`src/rtl/hazard_scoreboard.sv`:
```
// Hazard and forwarding controller beside decode: EX operand forwarding select,
// a per-register scoreboard for long-latency ops, and a redirect flush window.
module hazard_scoreboard #(
    parameter int REG_W           = 5,
    parameter int FWD_SRCS        = 2,
    parameter int MAX_OUTSTANDING = 4,
    parameter int FLUSH_CYCLES    = 1,
    localparam int NUM_REGS = 2**REG_W,
    localparam int SW       = $clog2(FWD_SRCS+1),
    localparam int OW       = $clog2(MAX_OUTSTANDING+1)
) (
    input  logic                      clk,
    input  logic                      rst_n,
    input  logic                      id_valid,
    input  logic [REG_W-1:0]          id_rs1,
    input  logic [REG_W-1:0]          id_rs2,
    input  logic                      id_rs1_used,
    input  logic                      id_rs2_used,
    input  logic [REG_W-1:0]          id_rd,
    input  logic                      id_rd_we,
    input  logic                      id_long,
    input  logic                      wb_valid,
    input  logic [REG_W-1:0]          wb_rd,
    input  logic                      redirect,
    input  logic [REG_W-1:0]          ex_rs1,
    input  logic [REG_W-1:0]          ex_rs2,
    input  logic [FWD_SRCS-1:0]       fwd_we,
    input  logic [FWD_SRCS*REG_W-1:0] fwd_rd,
    output logic [SW-1:0]             fwd_sel_a,
    output logic [SW-1:0]             fwd_sel_b,
    output logic                      stall,
    output logic                      if_id_flush,
    output logic                      id_ex_flush,
    output logic [NUM_REGS-1:0]       pending,
    output logic [OW-1:0]             outstanding,
    output logic                      sb_err
);

    localparam int FCW = (FLUSH_CYCLES > 1) ? $clog2(FLUSH_CYCLES) : 1;

    logic [NUM_REGS-1:0] pending_q, pending_d;
    logic [OW-1:0]       outstanding_q, outstanding_d;
    logic [FCW-1:0]      flush_cnt_q, flush_cnt_d;
    logic                sb_err_q, sb_err_d;
    logic                haz, flush_act, issue, wb_clear, wb_stray;

    // Walk from the oldest source down so the youngest match is the last write.
    always_comb begin
        fwd_sel_a = '0;
        fwd_sel_b = '0;
        for (int k = FWD_SRCS-1; k >= 0; k--) begin
            if (fwd_we[k] && fwd_rd[k*REG_W +: REG_W] != '0) begin
                if (fwd_rd[k*REG_W +: REG_W] == ex_rs1) fwd_sel_a = SW'(k+1);
                if (fwd_rd[k*REG_W +: REG_W] == ex_rs2) fwd_sel_b = SW'(k+1);
            end
        end
    end

    // Only registered pending is consulted: a same-cycle writeback does not bypass.
    assign haz = id_valid &&
                 ((id_rs1_used && pending_q[id_rs1]) ||
                  (id_rs2_used && pending_q[id_rs2]) ||
                  (id_rd_we    && pending_q[id_rd])  ||
                  (id_long     && outstanding_q == OW'(MAX_OUTSTANDING)));

    assign flush_act = redirect || (flush_cnt_q != '0);
    assign issue     = id_valid && !haz && !flush_act && id_long && id_rd_we && (id_rd != '0);
    assign wb_clear  = wb_valid && (wb_rd != '0) && pending_q[wb_rd];
    assign wb_stray  = wb_valid && (wb_rd != '0) && !pending_q[wb_rd];

    always_comb begin
        pending_d     = pending_q;
        outstanding_d = outstanding_q;
        sb_err_d      = sb_err_q | wb_stray;
        flush_cnt_d   = flush_cnt_q;
        if (wb_clear) pending_d[wb_rd] = 1'b0;
        if (issue)    pending_d[id_rd] = 1'b1;
        pending_d[0] = 1'b0;
        case ({issue, wb_clear})
            2'b10:   outstanding_d = outstanding_q + OW'(1);
            2'b01:   outstanding_d = outstanding_q - OW'(1);
            default: outstanding_d = outstanding_q;
        endcase
        if (redirect)
            flush_cnt_d = FCW'(FLUSH_CYCLES-1);
        else if (flush_cnt_q != '0)
            flush_cnt_d = flush_cnt_q - FCW'(1);
    end

    always_ff @(posedge clk) begin
        if (!rst_n) begin
            pending_q     <= '0;
            outstanding_q <= '0;
            flush_cnt_q   <= '0;
            sb_err_q      <= 1'b0;
        end else begin
            pending_q     <= pending_d;
            outstanding_q <= outstanding_d;
            flush_cnt_q   <= flush_cnt_d;
            sb_err_q      <= sb_err_d;
        end
    end

    // A redirect outranks a hazard: the stalled instruction is being squashed anyway.
    always_comb begin
        stall       = 1'b0;
        if_id_flush = 1'b0;
        id_ex_flush = 1'b0;
        if (flush_act) begin
            if_id_flush = 1'b1;
            id_ex_flush = 1'b1;
        end else if (haz) begin
            stall       = 1'b1;
            id_ex_flush = 1'b1;
        end
    end

    assign pending     = pending_q;
    assign outstanding = outstanding_q;
    assign sb_err      = sb_err_q;

endmodule

```
`config.mk`:
```
export PLATFORM = ihp-sg13g2
export DESIGN_NAME = hazard_scoreboard
export DESIGN_NICKNAME = d
export VERILOG_FILES = /design/src/rtl/hazard_scoreboard.sv
export SDC_FILE = /design/constraint.sdc
export NUM_CORES = 1
export LEC_CHECK = 0
export BUFFER_PORTS_ARGS = -buffer_cell sg13g2_buf_1
export CAP_MARGIN = 10
export CORE_ASPECT_RATIO = 1.1
export CORE_UTILIZATION = 45
export DETAILED_ROUTE_END_ITERATION = 8
export PLACE_DENSITY_LB_ADDON = 0.25
export SETUP_SLACK_MARGIN = 0.02
export SLEW_MARGIN = 0
export SYNTH_ARGS = -nofsm -noshare
export SYNTH_HDL_FRONTEND = slang
export SYNTH_SLANG_ARGS = --single-unit
```
`constraint.sdc`:
```
create_clock -name clk -period 2 [get_ports clk]
set_input_delay 0.2 -clock clk [delete_from_list [all_inputs] [get_ports clk]]
set_output_delay 0.2 -clock clk [all_outputs]
set_load 0.01 [all_outputs]
```
Word-level counts from Yosys, hierarchy flattened

Cells that the tools add are included.

Register bits after elaboration: 37
Word-level logic and storage cells: 84

Add/subtract/negate cells: 3
Magnitude comparators: 6
Equality and inequality tests: 7
Muxes and demuxes: 27
Bitwise logic cells: 6
Reductions and logical operators: 30

Operators with widths:

| operator              | count |
|---|---|
| $mux W32              | 2 |
| $and A32 B32 Y32      | 1 |
| $not A32 Y32          | 1 |
| $or A32 B32 Y32       | 1 |
| $lt A5 B6 Y1 const B  | 4 |
| $bmux W1 S5           | 4 |
| $eq A5 B5 Y1          | 4 |
| $reduce_bool A5 Y1    | 4 |
| $logic_and A1 B1 Y1   | 17 |
| $mux W2               | 8 |
| $demux W1 S5          | 2 |
| $ge A5 B1 Y1 const B  | 2 |
| $mux W1               | 10 |
| $pmux W3 S2           | 1 |
| $logic_or A1 B1 Y1    | 4 |
| $add A3 B1 Y3 const B | 1 |
| $eq A3 B3 Y1 const B  | 1 |
| $logic_not A1 Y1      | 3 |
| $reduce_or A3 Y1      | 1 |
| $sub A3 B1 Y3 const B | 1 |
| $eq A2 B1 Y1 const B  | 1 |
| $eq A2 B2 Y1 const B  | 1 |
| $not A1 Y1            | 2 |
| $reduce_bool A2 Y1    | 1 |
| 2 further kinds       | 2 |

Depth between registers and ports, before layout

Gate-level depths: netlist (run 1).

Word-level depth: 15
Mapped depth: 12

Worst setup path before layout (run 1)

Ideal clock, no wire load.

Path kind: input to register
From: input id_rs2[0]
To: register pending_q[12] (netlist: pending[12])
Library setup time: 0.125 ns
Arrival: 1.464 ns
Required time: 1.875 ns
Slack: 0.411 ns
Stages on the path: 10
Path buffers: 3
Path through: buf_4 mux4_1 mux2_1 o21ai_1 a22oi_1 nor4_2 buf_8 buf_16 nand3_1 a21oi_2

Longest elaborated chain between the ends: 14

RTL lines:

| item                              | line | RTL |
|---|---|---|
| from (decl)                       | 16   | `input logic [REG_W-1:0] id_rs2,` |
| $bmux W1 S5                       | 62   | `(id_rs2_used && pending_q[id_rs2]) \|\|` |
| $mux W1 (not written as such)     | 62   |  |
| $logic_and A1 B1 Y1               | 62   |  |
| $logic_or A1 B1 Y1                | 61   | `((id_rs1_used && pending_q[id_rs1]) \|\|` |
| $logic_or A1 B1 Y1                | 62   |  |
| $logic_or A1 B1 Y1                | 63   | `(id_rd_we && pending_q[id_rd]) \|\|` |
| $logic_and A1 B1 Y1               | 60   | `assign haz = id_valid &&` |
| $logic_not A1 Y1                  | 67   | `assign issue = id_valid && !haz && !flush_act && id_long && id_rd_we && (id_rd != '0);` |
| $logic_and A1 B1 Y1 (5 in series) | 67   |  |
| $mux W32                          | 77   | `if (issue) pending_d[id_rd] = 1'b1;` |
| to (signal assigned)              | 97   | `pending_q <= pending_d;` |
| to (decl)                         | 41   | `logic [NUM_REGS-1:0] pending_q, pending_d;` |

Every way passes these cells. The select of a mux whose other input is x is not followed.
A chain may end at the register's enable or synchronous reset.

Worst setup path after layout (run 1)

From: input id_rs1[1]
To: output id_ex_flush

Longest elaborated chain between the ends: 9

RTL lines:

| item                          | line | RTL |
|---|---|---|
| from (decl)                   | 15   | `input logic [REG_W-1:0] id_rs1,` |
| $bmux W1 S5                   | 61   |  |
| $mux W1 (not written as such) | 61   |  |
| $logic_and A1 B1 Y1           | 61   |  |
| $logic_or A1 B1 Y1            | 61   |  |
| $logic_or A1 B1 Y1            | 62   |  |
| $logic_or A1 B1 Y1            | 63   |  |
| $logic_and A1 B1 Y1           | 60   |  |
| $mux W1                       | 112  | `end else if (haz) begin` |
| $mux W1                       | 109  | `if (flush_act) begin` |
| to (decl)                     | 33   | `output logic id_ex_flush,` |

Every way passes these cells. The select of a mux whose other input is x is not followed.

==> results of run 1 <==
-- layer usage --
metal,global-route usage,vias to the layer above
Metal1,-,1709
Metal2,0.243,1510
Metal3,0.139,118
Metal4,0.00228,3
Metal5,0,-
-- logic make-up (layout without fill, tap and decap cells) --
| logic type | count (synthesis) | after routing | share of synthesized area |
|---|---|---|---|
| xor gates and xnor gates | 22 | 22 | 0.0520 |
| other | 2 | 38 | 0.00236 |
| buffers and inverters | 49 | 155 | 0.0907 |
| and+or+nand+nor | 147 | 147 | 0.227 |
| muxes | 44 | 44 | 0.202 |
| DFF | 36 | 36 | 0.287 |
| AOI/OAI and AO/OA | 89 | 89 | 0.139 |
-- metrics by stage --
| step | area (um^2) | cells | total power, uW | utilization | setup WS [ns] |
|---|---|---|---|---|---|
| after floorplan | 6400 | 425 | 1170 | - | 0.411 |
| after global placement | 6890 | 517 | 1220 | 0.514 | 0.109 |
| after detailed placement | 6890 | 517 | 1220 | 0.514 | 0.0628 |
| after CTS | 7040 | 530 | 1570 | 0.525 | 0.134 |
| after global routing | 7050 | 531 | 1620 | 0.526 | 0.0646 |
| final | 7050 | 531 | 1560 | 0.526 | 0.183 |
-- flip-flops by register name, indices dropped and copies added, names as in the netlist --
| name | cells |
|---|---|
| sb_err | 1 |
| pending | 31 |
| flush_cnt_q | 1 |
| outstanding | 3 |
-- report_power, final --
part	internal (uW)	switching (uW)	total (uW)
Combinational	119	122	241
Sequential	974	1.49	976
Clock	171	177	348
-- path summary, 6_finish.rpt --
| kind | startpoint | end | slack, ns |
|---|---|---|---|
| worst max-delay path | id_rs1[1] | id_ex_flush | 0.18 |
| worst min-delay path | rst_n | pending[3] | 0.23 |
| worst max register to register | pending[10] | pending[14] | 0.29 |
| worst min register to register | sb_err | sb_err | 0.29 |
-- cell type report --
cell class	count	area [um^2]
clock buffer	9	131
clock inverter	4	21.8
fill	798	6360
inverter	11	59.9
multi-input combinational	302	3800
sequential	36	1760
tie	38	276
timing repair buffer	131	994
-- critical path: stages --
cell	delay, ns
sg13g2_buf_1	0.12
sg13g2_buf_1	0.22
sg13g2_nor2b_1	0.15
sg13g2_a22oi_1	0.08
sg13g2_nor2_1	0.07
sg13g2_a21oi_1	0.05
sg13g2_a221oi_1	0.27
sg13g2_nor3_2	0.10
sg13g2_buf_1	0.14
sg13g2_o21ai_1	0.10
sg13g2_buf_1	0.11
-- cell usage in the layout (no fill, tap or decap), types with 2 or more instances in the layout --
master	count
sg13g2_dfrbpq_1	36
sg13g2_nand4_1	9
sg13g2_xnor2_1	9
sg13g2_nand2_1	20
sg13g2_nor2_1	14
sg13g2_mux2_1	22
sg13g2_mux4_1	22
sg13g2_a22oi_1	4
sg13g2_buf_2	6
sg13g2_nor3_1	7
sg13g2_tielo	2
sg13g2_nor4_1	4
sg13g2_and2_1	18
sg13g2_a221oi_1	4
sg13g2_a21oi_2	3
sg13g2_or4_1	3
sg13g2_xor2_1	13
sg13g2_o21ai_1	55
sg13g2_nor2_2	2
sg13g2_nand2b_1	12
sg13g2_buf_8	2
sg13g2_and4_1	2
sg13g2_nand3_1	31
sg13g2_nor3_2	2
sg13g2_inv_1	15
sg13g2_tiehi	36
sg13g2_a21oi_1	23
sg13g2_nor2b_1	9
sg13g2_buf_4	9
sg13g2_nand3b_1	9
sg13g2_buf_1	123
==> impl.org, run 1 <==
** Worst setup path
- Data required time at the worst endpoint :: ~1.8 ns
- The critical path in this run is classified as input port to output port.
- Kind of capture point of the worst setup path :: output port
- Crit path DAT :: ~1.6 ns
- The worst register-to-register path has a depth of 8.
- Crit start category :: input port
- Along the worst path, the maximum fanout reaches 7.

** Detailed routing
- Detail Route Metal3 WL :: around 6.6 mm
- Count of unresolved DRC violations after routing :: 0
- In this run, the number of DRC markers left after iteration 0 of detailed routing was between 300 and 400.
- Wire segments on Metal4 add up to between 700 and 800 um in the final route.
- Topmost layer with routed signal wires :: Metal5
- Routed Antenna Nets :: 0
- Routed WL per cell :: 28.8 um
- Detailed routing inserted a total of 3340 vias.
- First-pass detailed-route iteration total :: 4
- The routed design has 15.3 mm of wire.
- The detailed router put a total of between 7 and 8 mm of wire on Metal2.
- Using the TritonRoute via totals, the vias-per-cell ratio works out to around 6.3.

** Clock tree
- In this run, CTS created clock tree buffers numbering 9.
- Number of buffers on the longest clock path :: 2
- The H-tree was split into 3 levels.
- Post-CTS Hold Fix Bufs :: 0
- Clock-pin slew reported for the worst setup and hold paths after clock tree synthesis :: 0.04 ns
- TritonCTS built the clock tree.
- CTS-repair resized insts :: 0
- Buffers added to address setup during post-CTS repair amount to 0.
- Clock latency on the worst-skew pair, taken at its later pin, is between 0.2 and 0.25 ns.
- Clock sinks :: 36
- The tree is rooted in a sg13g2_buf_4.

** Yosys
- For this run, the number of Yosys warnings is 1.
- In the synthesized netlist, the number of instances is between 300 and 400.
- Of the synthesized area, sequential elements account for 0.287.
- Main flop type after synthesis :: sg13g2_dfrbpq_1
- Most common cell in the synthesized netlist :: sg13g2_o21ai_1
- Summed instance area of the synthesized netlist :: roughly 6000 um^2
- Mean instance size in the synthesized netlist :: about 16 um^2
- Fraction of post-synthesis cell area in the top cell type by area :: 0.287
- The biggest area contributor in the post-synthesis netlist is sg13g2_dfrbpq_1.
- Cell types with the highest counts after synthesis :: 55 x sg13g2_o21ai_1, 36 x sg13g2_dfrbpq_1, 31 x sg13g2_nand3_1
- By area the synthesized netlist is led by sg13g2_dfrbpq_1 29%, sg13g2_mux4_1 14%, sg13g2_o21ai_1 8.1%.
- Post-synthesis sequential element count :: 36
- Unique masters post-synth :: 37

** Run
- Max-cap violations in this run came to 0.

** Pwr
- VDD IR-drop max :: 2.95 mV
- Dividing total power by cell area gives a power density of roughly 220 nW/um^2.
- Leakage power summed over all cells :: around 0.42 uW

** Timing
- For the final database, setup skew stands at 0.00743 ns.
- The worst pin sits at a relative slew slack of 0.820.
- Setup TNS :: 0 ns
- Final max-slew violation count :: 0
- Of the available clock period, the critical path in the final layout requires 0.908.
- Final hold analysis gives a worst-case slack of approximately 0.23 ns.
- Setup repair after global routing left no endpoint under its margin.
- Static timing analysis puts the maximum clock frequency at 550 MHz.
- Setup violations remaining at the end of the flow were counted as 0.
- The number of max-fanout violations in the final report came to 0.
- Minimum clock period after layout :: approximately 1.8 ns
- At the pin with the least slew margin, the transition time is around 0.45 ns.
- Final Hold Violating Endpoints :: 0

** Global route
- The number of antenna violations at the first check in global routing is 0.
- The first global-routing pass estimated between 20 and 25 mm of wire.
- Largest net degree at the start of global routing :: 9
- The via count of the first global-routing pass was 3437.
- Total GRT Usage :: 0.0923
- Sum of overflow across all layers after global routing :: 0

** Status
- The run finished with clean final reports.

** Die
- The core region is 13400 um^2.
- Number of primary I/O pins :: 94
- Initial Util :: 0.458
- Number of tap cells added at floorplan :: 0
- Die Width :: around 150 um
- Total Die Area :: 23100 um^2
- The initialized floorplan defines 32 standard-cell rows.
- Die Height :: ~160 um

** Hold path
- Number of cells traversed by the worst hold path :: 3
- In this run the worst hold path is classified as input port to flop.

** Cells and area
- Share of cells above drive strength 1 :: 0.0527
- In the final design database the tool counted 580 nets.
- ANT cells :: 0
- Growth of design area from synthesis to finish :: 14.8%

** Placement
- Weighted congestion reported at the end of routability-driven placement :: 0.495
- Detailed-placement wirelength estimate :: roughly 13 mm
- Buffers placed on the I/O ports in this run total a little over 90.
Power figures use the tool's default switching activity.
==> run 2, diff against run 1 <==
Settings changed: CORE_UTILIZATION 45 to 56.
==> run 2 against run 1 <==
  * Routed wire length barely moved
  * Largest cell class unchanged
  * Hold slack improved by 0.016 ns
  * Clock power rose by 2%
  * Critical path type is now flop to output port
==> impl.org, run 2 (synthesis gave the netlist of run 1 again) <==
** Die
- Initial Util :: 0.584
- Die Height :: between 100 and 150 um
- Number of primary I/O pins :: 94
- Total Die Area :: 19500 um^2
- Standard-cell rows :: 28
- Die Width :: about 130 um
- Number of tap cells added at floorplan :: 0
- The region available for standard cell placement spans 10500 um^2.

** Worst setup path
- By startpoint and endpoint, the worst setup path is classified as flop to output port.
- For the worst setup path, the data required time is roughly 1.8 ns.
- For this run, the slowest stage of the critical path takes 0.29 ns.
- Crit path DAT :: 1.62 ns
- Worst flop-to-flop path startpoint :: pending[14]
- Critical Path End :: stall
- Cell mode on critical path :: sg13g2_buf_1
- The worst setup path is launched from a flop.
- The most critical setup path has its startpoint at pending[24].
- For the worst flop-to-flop path, the logic depth is 10.
- The worst register-to-register path ends at pending[12].
- Of all nets on the critical path, the largest fanout is 6.
- For flop-to-flop paths, the worst setup slack is between 0.2 and 0.3 ns.
- Ordered list of cells on the worst path :: mux4_1 > nand2b_1 > nand3_1 > o21ai_1 > a221oi_1 > nor3_2 > buf_1 > nor3_1 > buf_1
- The worst setup path is captured at an output port.
- The largest individual stage delay along the critical path comes from the cell sg13g2_dfrbpq_1.

** Cells and area
- Number of fill cells :: about 570
- Number of flip-flops under the largest register name :: 31
- Leading cell type in the layout, fill and taps excluded :: sg13g2_buf_1
- Leading cell types in the layout, fill and taps excluded :: 124 x sg13g2_buf_1, 55 x sg13g2_o21ai_1, 36 x sg13g2_tiehi
- Once layout is complete, the utilization of the core stands at 0.668.
- From synthesis to final layout, the design area changed by 14.5%.
- Number of nets in the layout :: approximately 580
- Of the cells placed in the final design, the portion with a size suffix greater than 1 is 0.0509.
- The number of antenna diodes in the final layout is 0.

** Detailed routing
- Detailed Route WL :: 15.3 mm
- In the routed layout, each cell is associated on average with a via count of 6.45.
- The first detailed-routing pass took 4 iterations.
- Via Count :: 3420
- The first routing iteration left around 250 violations.
- Routed Antenna Nets :: 0
- Count of unresolved DRC violations after routing :: 0
- Routed WL per cell :: just under 30 um

** Global route
- The via count of the first global-routing pass was around 3500.
- The first global-routing pass estimated 23.9 mm of wire.
- Total GRT Usage :: 0.109
- Initial antenna violation count :: 0
- After global routing the overflow that remains totals 0.
- Largest net degree at the start of global routing :: 9

** Pwr
- Of the total power, registers draw 0.621.
- Of the total power, the share spent switching nets is 0.196.
- VDD IR-drop max :: roughly 3.4 mV
- In this run the static leakage power is about 0.24 uW.
- P per Cell Area :: between 200 and 250 nW/um^2
- The share of total power dissipated in the clock network is 0.226.
- For this design the total switching power over the nets is 308 uW.
- Of the total power, combinational logic draws 0.153.
- Cell internal power was estimated by the tool at 1260 uW.

** Timing
- Max_slew headroom :: 0.843
- Final worst clock skew :: between 0.006 and 0.007 ns
- Setup repair after global routing missed its margin :: false
- Minimum clock period after layout :: 1.82 ns
- Transition time at the pin with the least slew margin :: about 0.39 ns
- Upper clock frequency limit :: 548 MHz
- Final Hold Violating Endpoints :: 0
- Number of setup violations in the final report :: 0
- In the finished design, the share of the clock period the worst path needs comes to 0.912.
- Setup TNS :: 0 ns
- The number of max-fanout violations in the final report is 0.
- Final max-slew violation count :: 0

** Clock tree
- CTS built an H-tree with a depth of 3.
- Clock buffers created by TritonCTS :: 9
- Clock sinks :: 36
- TritonCTS built the clock tree.
- Clock latency reported for the late side of the worst-skew pair :: 0.23 ns
- Clock-pin slew reported for the worst setup and hold paths after clock tree synthesis :: around 0.040 ns
- The cell sitting at the root of the clock tree is a sg13g2_buf_4.
- Number of buffers on the longest clock path :: 2

** Hold path
- Worst hold path type :: input port to flop

** Run
- Max_cap viols :: 0

** Status
- The flow ran to the end, and the final reports show no timing, DRC or antenna violations.

** Placement
- Detailed-placement wirelength estimate :: approximately 12 mm
- Number of port buffers :: 92
- Weighted congestion reported at the end of routability-driven placement :: between 0.5 and 0.6
[run 2: cell types whose count changed in the layout (fill, tap and decap cells not counted)]
cell,previous run,this run
sg13g2_buf_1,123,124
sg13g2_buf_2,6,5
sg13g2_buf_8,2,1
sg13g2_dfrbpq_1,36,35
sg13g2_dfrbpq_2,0,1
[run 2: final cells by class]
class,count,area [um^2],area share
Timing Repair Buffer,130,969,0.138
Multi-Input combinational cell,302,3800,0.541
Sequential cell,36,1770,0.251
Clock buffer,9,131,0.0186
Clock inverter,4,21.8,0.00310
Inverter,11,59.9,0.00852
Tie cell,38,276,0.0392
[run 2: worst min path at each step]
stage                      start     endpoint  slack (ns)  depth (start not counted)
final                      rst_n  pending[21]        0.24                          3
after global routing       rst_n  pending[17]        0.24                          3
after CTS                  rst_n  pending[21]        0.23                          3
after detailed placement  sb_err       sb_err        0.29                          2
after global placement    sb_err       sb_err        0.30                          2
after floorplan           sb_err       sb_err        0.29                          2
[run 2: through the flow]
stage	total power [uW]	worst slack, ns	std cells	hold WS, ns	instance area (um^2)
3_5_place_dp	1220	0.0144	516	0.286	6870
6_report	1570	0.175	530	0.245	7030
3_3_place_gp	1220	0.0770	516	0.304	6870
4_1_cts	1570	0.146	529	0.228	7020
2_1_floorplan	1170	0.411	425	0.287	6400
5_1_grt	1620	0.0109	530	0.243	7030
[run 2: metal layers]
metal | global-route usage | routed length, um
Metal5 | 0 | 0
Metal2 | 0.273 | 7530
Metal3 | 0.168 | 6820
Metal4 | 0.00487 | 920
[run 2: what timing repair did]
item,in CTS,in global routing
setup endpoints to repair,0,2
endpoints found under the hold margin,0,0
setup buffers,0,1
hold buffers,0,0
gates resized for setup,0,1
[run 2: power by group through the flow]
| stage | combinational [uW] | clock (uW) | sequential, uW |
|---|---|---|---|
| after floorplan | 184 | 0 | 988 |
| after global placement | 228 | 0 | 988 |
| after detailed placement | 233 | 0 | 988 |
| after CTS | 234 | 358 | 975 |
| after global routing | 258 | 390 | 974 |
| final | 240 | 355 | 975 |
[run 2: critical path: cells and delay by family (launching register included)]
| family | cells | cell delay (ns) |
|---|---|---|
| buf+inv | 2 | 0.25 |
| simple gates | 4 | 0.32 |
| compound gates | 2 | 0.33 |
| mux | 1 | 0.21 |
| flops | 1 | 0.29 |
==> run 3, diff against run 2 <==
Settings changed: SETUP_SLACK_MARGIN 0.02 to 0.3.
==> run 3 against run 2 <==
  * Global-route usage increased by 0.083 points
  * Largest cell class unchanged
  * Register-to-register slack better by 0.07 ns
  * Sequential power barely moved
  * Worst setup slack improved by 0.13 ns
  * Cell count rose by 5.5%
  * Maximum frequency up 7.7%
  * Non-clock buffer count up 29
  * Combinational power is 4% higher
  * Largest power group unchanged
==> impl.org, run 3 (synthesis gave the netlist of run 1 again) <==
** Status
- The flow ran to the end, and the final reports show no timing, DRC or antenna violations.

** Detailed routing
- After detailed routing, the average wire length per cell comes to 28.8 um.
- Routed Antenna Nets :: 0
- Routed signal wires occupy layers up through Metal5.
- For this block, wires on Metal2 add up to slightly below 8 mm.
- Detailed Route WL :: roughly 16 mm
- DR vias/cell :: between 6 and 7
- Number of design-rule violations left by the first detailed-router iteration :: roughly 270
- Wire segments on Metal4 add up to ~1.2 mm in the final route.
- Via Count :: 3617
- Detail Route Metal3 WL :: just over 7 mm
- For this run, the detailed router's first-pass iteration total came to 4.
- Count of unresolved DRC violations after routing :: 0

** Cells and area
- In the layout the commonest cells are 140 x sg13g2_buf_1, 55 x sg13g2_o21ai_1, 36 x sg13g2_tiehi.
- Growth of design area from synthesis to finish :: 20.3%
- In the final layout, flip-flops and latches occupy ~1800 um^2.
- ANT cells :: 0
- Number of fill cells :: roughly 540
- In the final layout, the share of cells above drive strength 1 is 0.116.
- After the flow finishes, the layout carries non-filler instances totaling 559.
- At the end of the flow, the number of nets in the layout was between 600 and 700.
- Number of flip-flops under the largest register name :: 31
- The library cell used most frequently in the layout, excluding fill and tap cells, is sg13g2_buf_1.
- In the final layout, the multi-input gates occupy between 3000 and 4000 um^2.

** Hold path
- Worst hold start :: rst_n
- Worst hold path type :: input port to flop

** Worst setup path
- In this run the worst path has a maximum fanout of 6.
- Critical Path End :: pending[4]
- The signal on the critical path passes through buf_1 > buf_4 > mux4_1 > nand2b_1 > nand3_1 > o21ai_1 > a22oi_1 > nor3_2 > buf_2 > buf_1 > nand4_1 > o21ai_1.
- Worst flop-to-flop path startpoint :: pending[27]
- In this run the register-to-register setup slack is roughly 0.33 ns.
- The worst setup path is of the input port to flop kind.
- The slowest stage of the critical path is the sg13g2_mux4_1 cell.
- Crit path DAT :: 1.79 ns
- Worst-case reg-to-reg path depth :: 11
- R2r endpoint :: pending[4]
- At the worst endpoint, the required time is 2.10 ns.
- Worst setup startpoint :: id_rs2[0]
- In this design, the stage delay of the slowest critical-path cell is around 0.24 ns.
- STA classifies the critical path startpoint as an input port.
- Kind of capture point of the worst setup path :: flop

** Die
- Number of tap cells added at floorplan :: 0
- Initial Util :: 0.584
- From left edge to right edge, the die measures 135 um.
- Die Height :: between 100 and 150 um
- Standard-cell rows :: 28
- In this run the count of I/O pins placed on the die edge is 94.
- Core region area :: between 10000 and 15000 um^2
- The die covers roughly 20000 um^2.

** Clock tree
- TritonCTS built the clock tree.
- The clock tree synthesis step divided the H-tree into 3 levels.
- The clock passes through at most 2 buffers.
- In this run, CTS created clock tree buffers numbering 9.
- After clock tree synthesis, the clock-pin slew on the worst setup and hold paths is 0.04 ns.
- Root buffer cell :: sg13g2_buf_4
- The clock net in this run drives a total of 36 sinks.
- Buffers inserted to repair hold after CTS numbered 0.
- At the later pin of the worst-skew pair, clock insertion delay measures around 0.23 ns.

** Timing
- In this run the tightest slew margin relative to its limit is 0.867.
- Final worst clock skew :: 0.00550 ns
- Final Hold Violating Endpoints :: 0
- Setup violations remaining at the end of the flow were counted as 0.
- Final max-slew violation count :: 0
- Static timing analysis puts the maximum clock frequency at between 500 and 600 MHz.
- Adding up every negative setup slack in the final design gives 0 ns.
- Transition time at the pin with the least slew margin :: around 0.33 ns
- Part of the cycle the worst path needs :: 0.847
- Setup repair after global routing could not meet its margin everywhere.
- The worst path needs about 1.7 ns of the cycle, external delays included.
- Number of max-fanout violations in the final report :: 0

** Global route
- First-pass GRT wire length :: approximately 24 mm
- The via count of the first global-routing pass was 3504.
- Sum of overflow across all layers after global routing :: 0
- Across every metal layer, demand over resource in global routing totals 0.110.
- Largest net degree at the start of global routing :: 9
- The number of antenna violations at the first check in global routing is 0.

** Pwr
- Of the total power, the clock network draws 0.223.
- Leakage power summed over all cells :: around 0.23 uW
- The analysis attributes to net switching a power of 310 uW.
- Internal power comes to ~1300 uW.
- Dividing total power by cell area gives a power density of between 200 and 250 nW/um^2.
- Sw frac :: 0.196
- Register share of total power :: 0.619
- Of the total power, combinational logic draws 0.158.
- VDD IR-drop max :: 2.54 mV

** Run
- Max_cap viols :: 0

** Placement
- Routability-driven placement finished with a final weighted congestion of between 0.5 and 0.6.
- After detailed placement, the design holds a cell count of 516.
- During placement, the flow inserted port buffers numbering 92.
- Summed over all nets, the half-perimeter wirelength after detailed placement is 12.2 mm.
==> run 3: cell count changes in the layout (fill, tap and decap cells not counted), sizes merged <==
cell | before | now
buf | 139 | 168
==> run 3: area by class of cell <==
type,instances,share of cell area
clock buffer,9,0.0177
clock inverter,4,0.00295
inverter,11,0.00811
multi-input combinational,302,0.519
sequential,36,0.244
tie,38,0.0373
timing repair buffer,159,0.171
==> run 3: how the worst min path moves through the flow <==
stage                     slack, ns  cells after the start     endpoint
final                          0.26                      3  pending[17]
after global routing           0.24                      3  pending[17]
after CTS                      0.23                      3  pending[21]
after detailed placement       0.29                      2       sb_err
after global placement         0.30                      2       sb_err
after floorplan                0.29                      2       sb_err
==> run 3: routing by layer <==
layer   up-vias  global-route usage
Metal1     1765                   -
Metal2     1653               0.279
Metal3      197               0.168
Metal4        2             0.00255
Metal5        -                   0
==> run 3: what timing repair did <==
action                                  4_1_cts  5_1_grt
setup buffers                                 2       28
endpoints found under the hold margin         0        0
endpoints found under the setup margin       14       28
pin swaps                                     3       14
gates resized for setup                      23       22
==> run 3: power by group through the flow <==
| stage | Clock, uW | Combinational, uW | Sequential (uW) |
|---|---|---|---|
| floorplan | 0 | 184 | 988 |
| global placement | 0 | 228 | 988 |
| detailed placement | 0 | 233 | 988 |
| CTS | 358 | 235 | 977 |
| global route | 393 | 267 | 976 |
| finish | 352 | 249 | 977 |
==> run 3: per-stage QoR <==
stage                     hold slack [ns]  setup WS [ns]  instance area [um^2]  total power (uW)   util
after global placement              0.304         0.0770                  6870              1220  0.653
after CTS                           0.228          0.290                  7080              1570  0.673
final                               0.263          0.306                  7380              1580  0.702
after global routing                0.243          0.204                  7380              1640  0.702
after floorplan                     0.287          0.411                  6400              1170      -
after detailed placement            0.286         0.0144                  6870              1220  0.653
==> run 3: worst max-delay path: cells and delay by family <==
| family | cells | cell delay (ns) |
|---|---|---|
| compound gates | 3 | 0.35 |
| simple gates | 4 | 0.48 |
| buf+inv | 4 | 0.51 |
| mux | 1 | 0.24 |
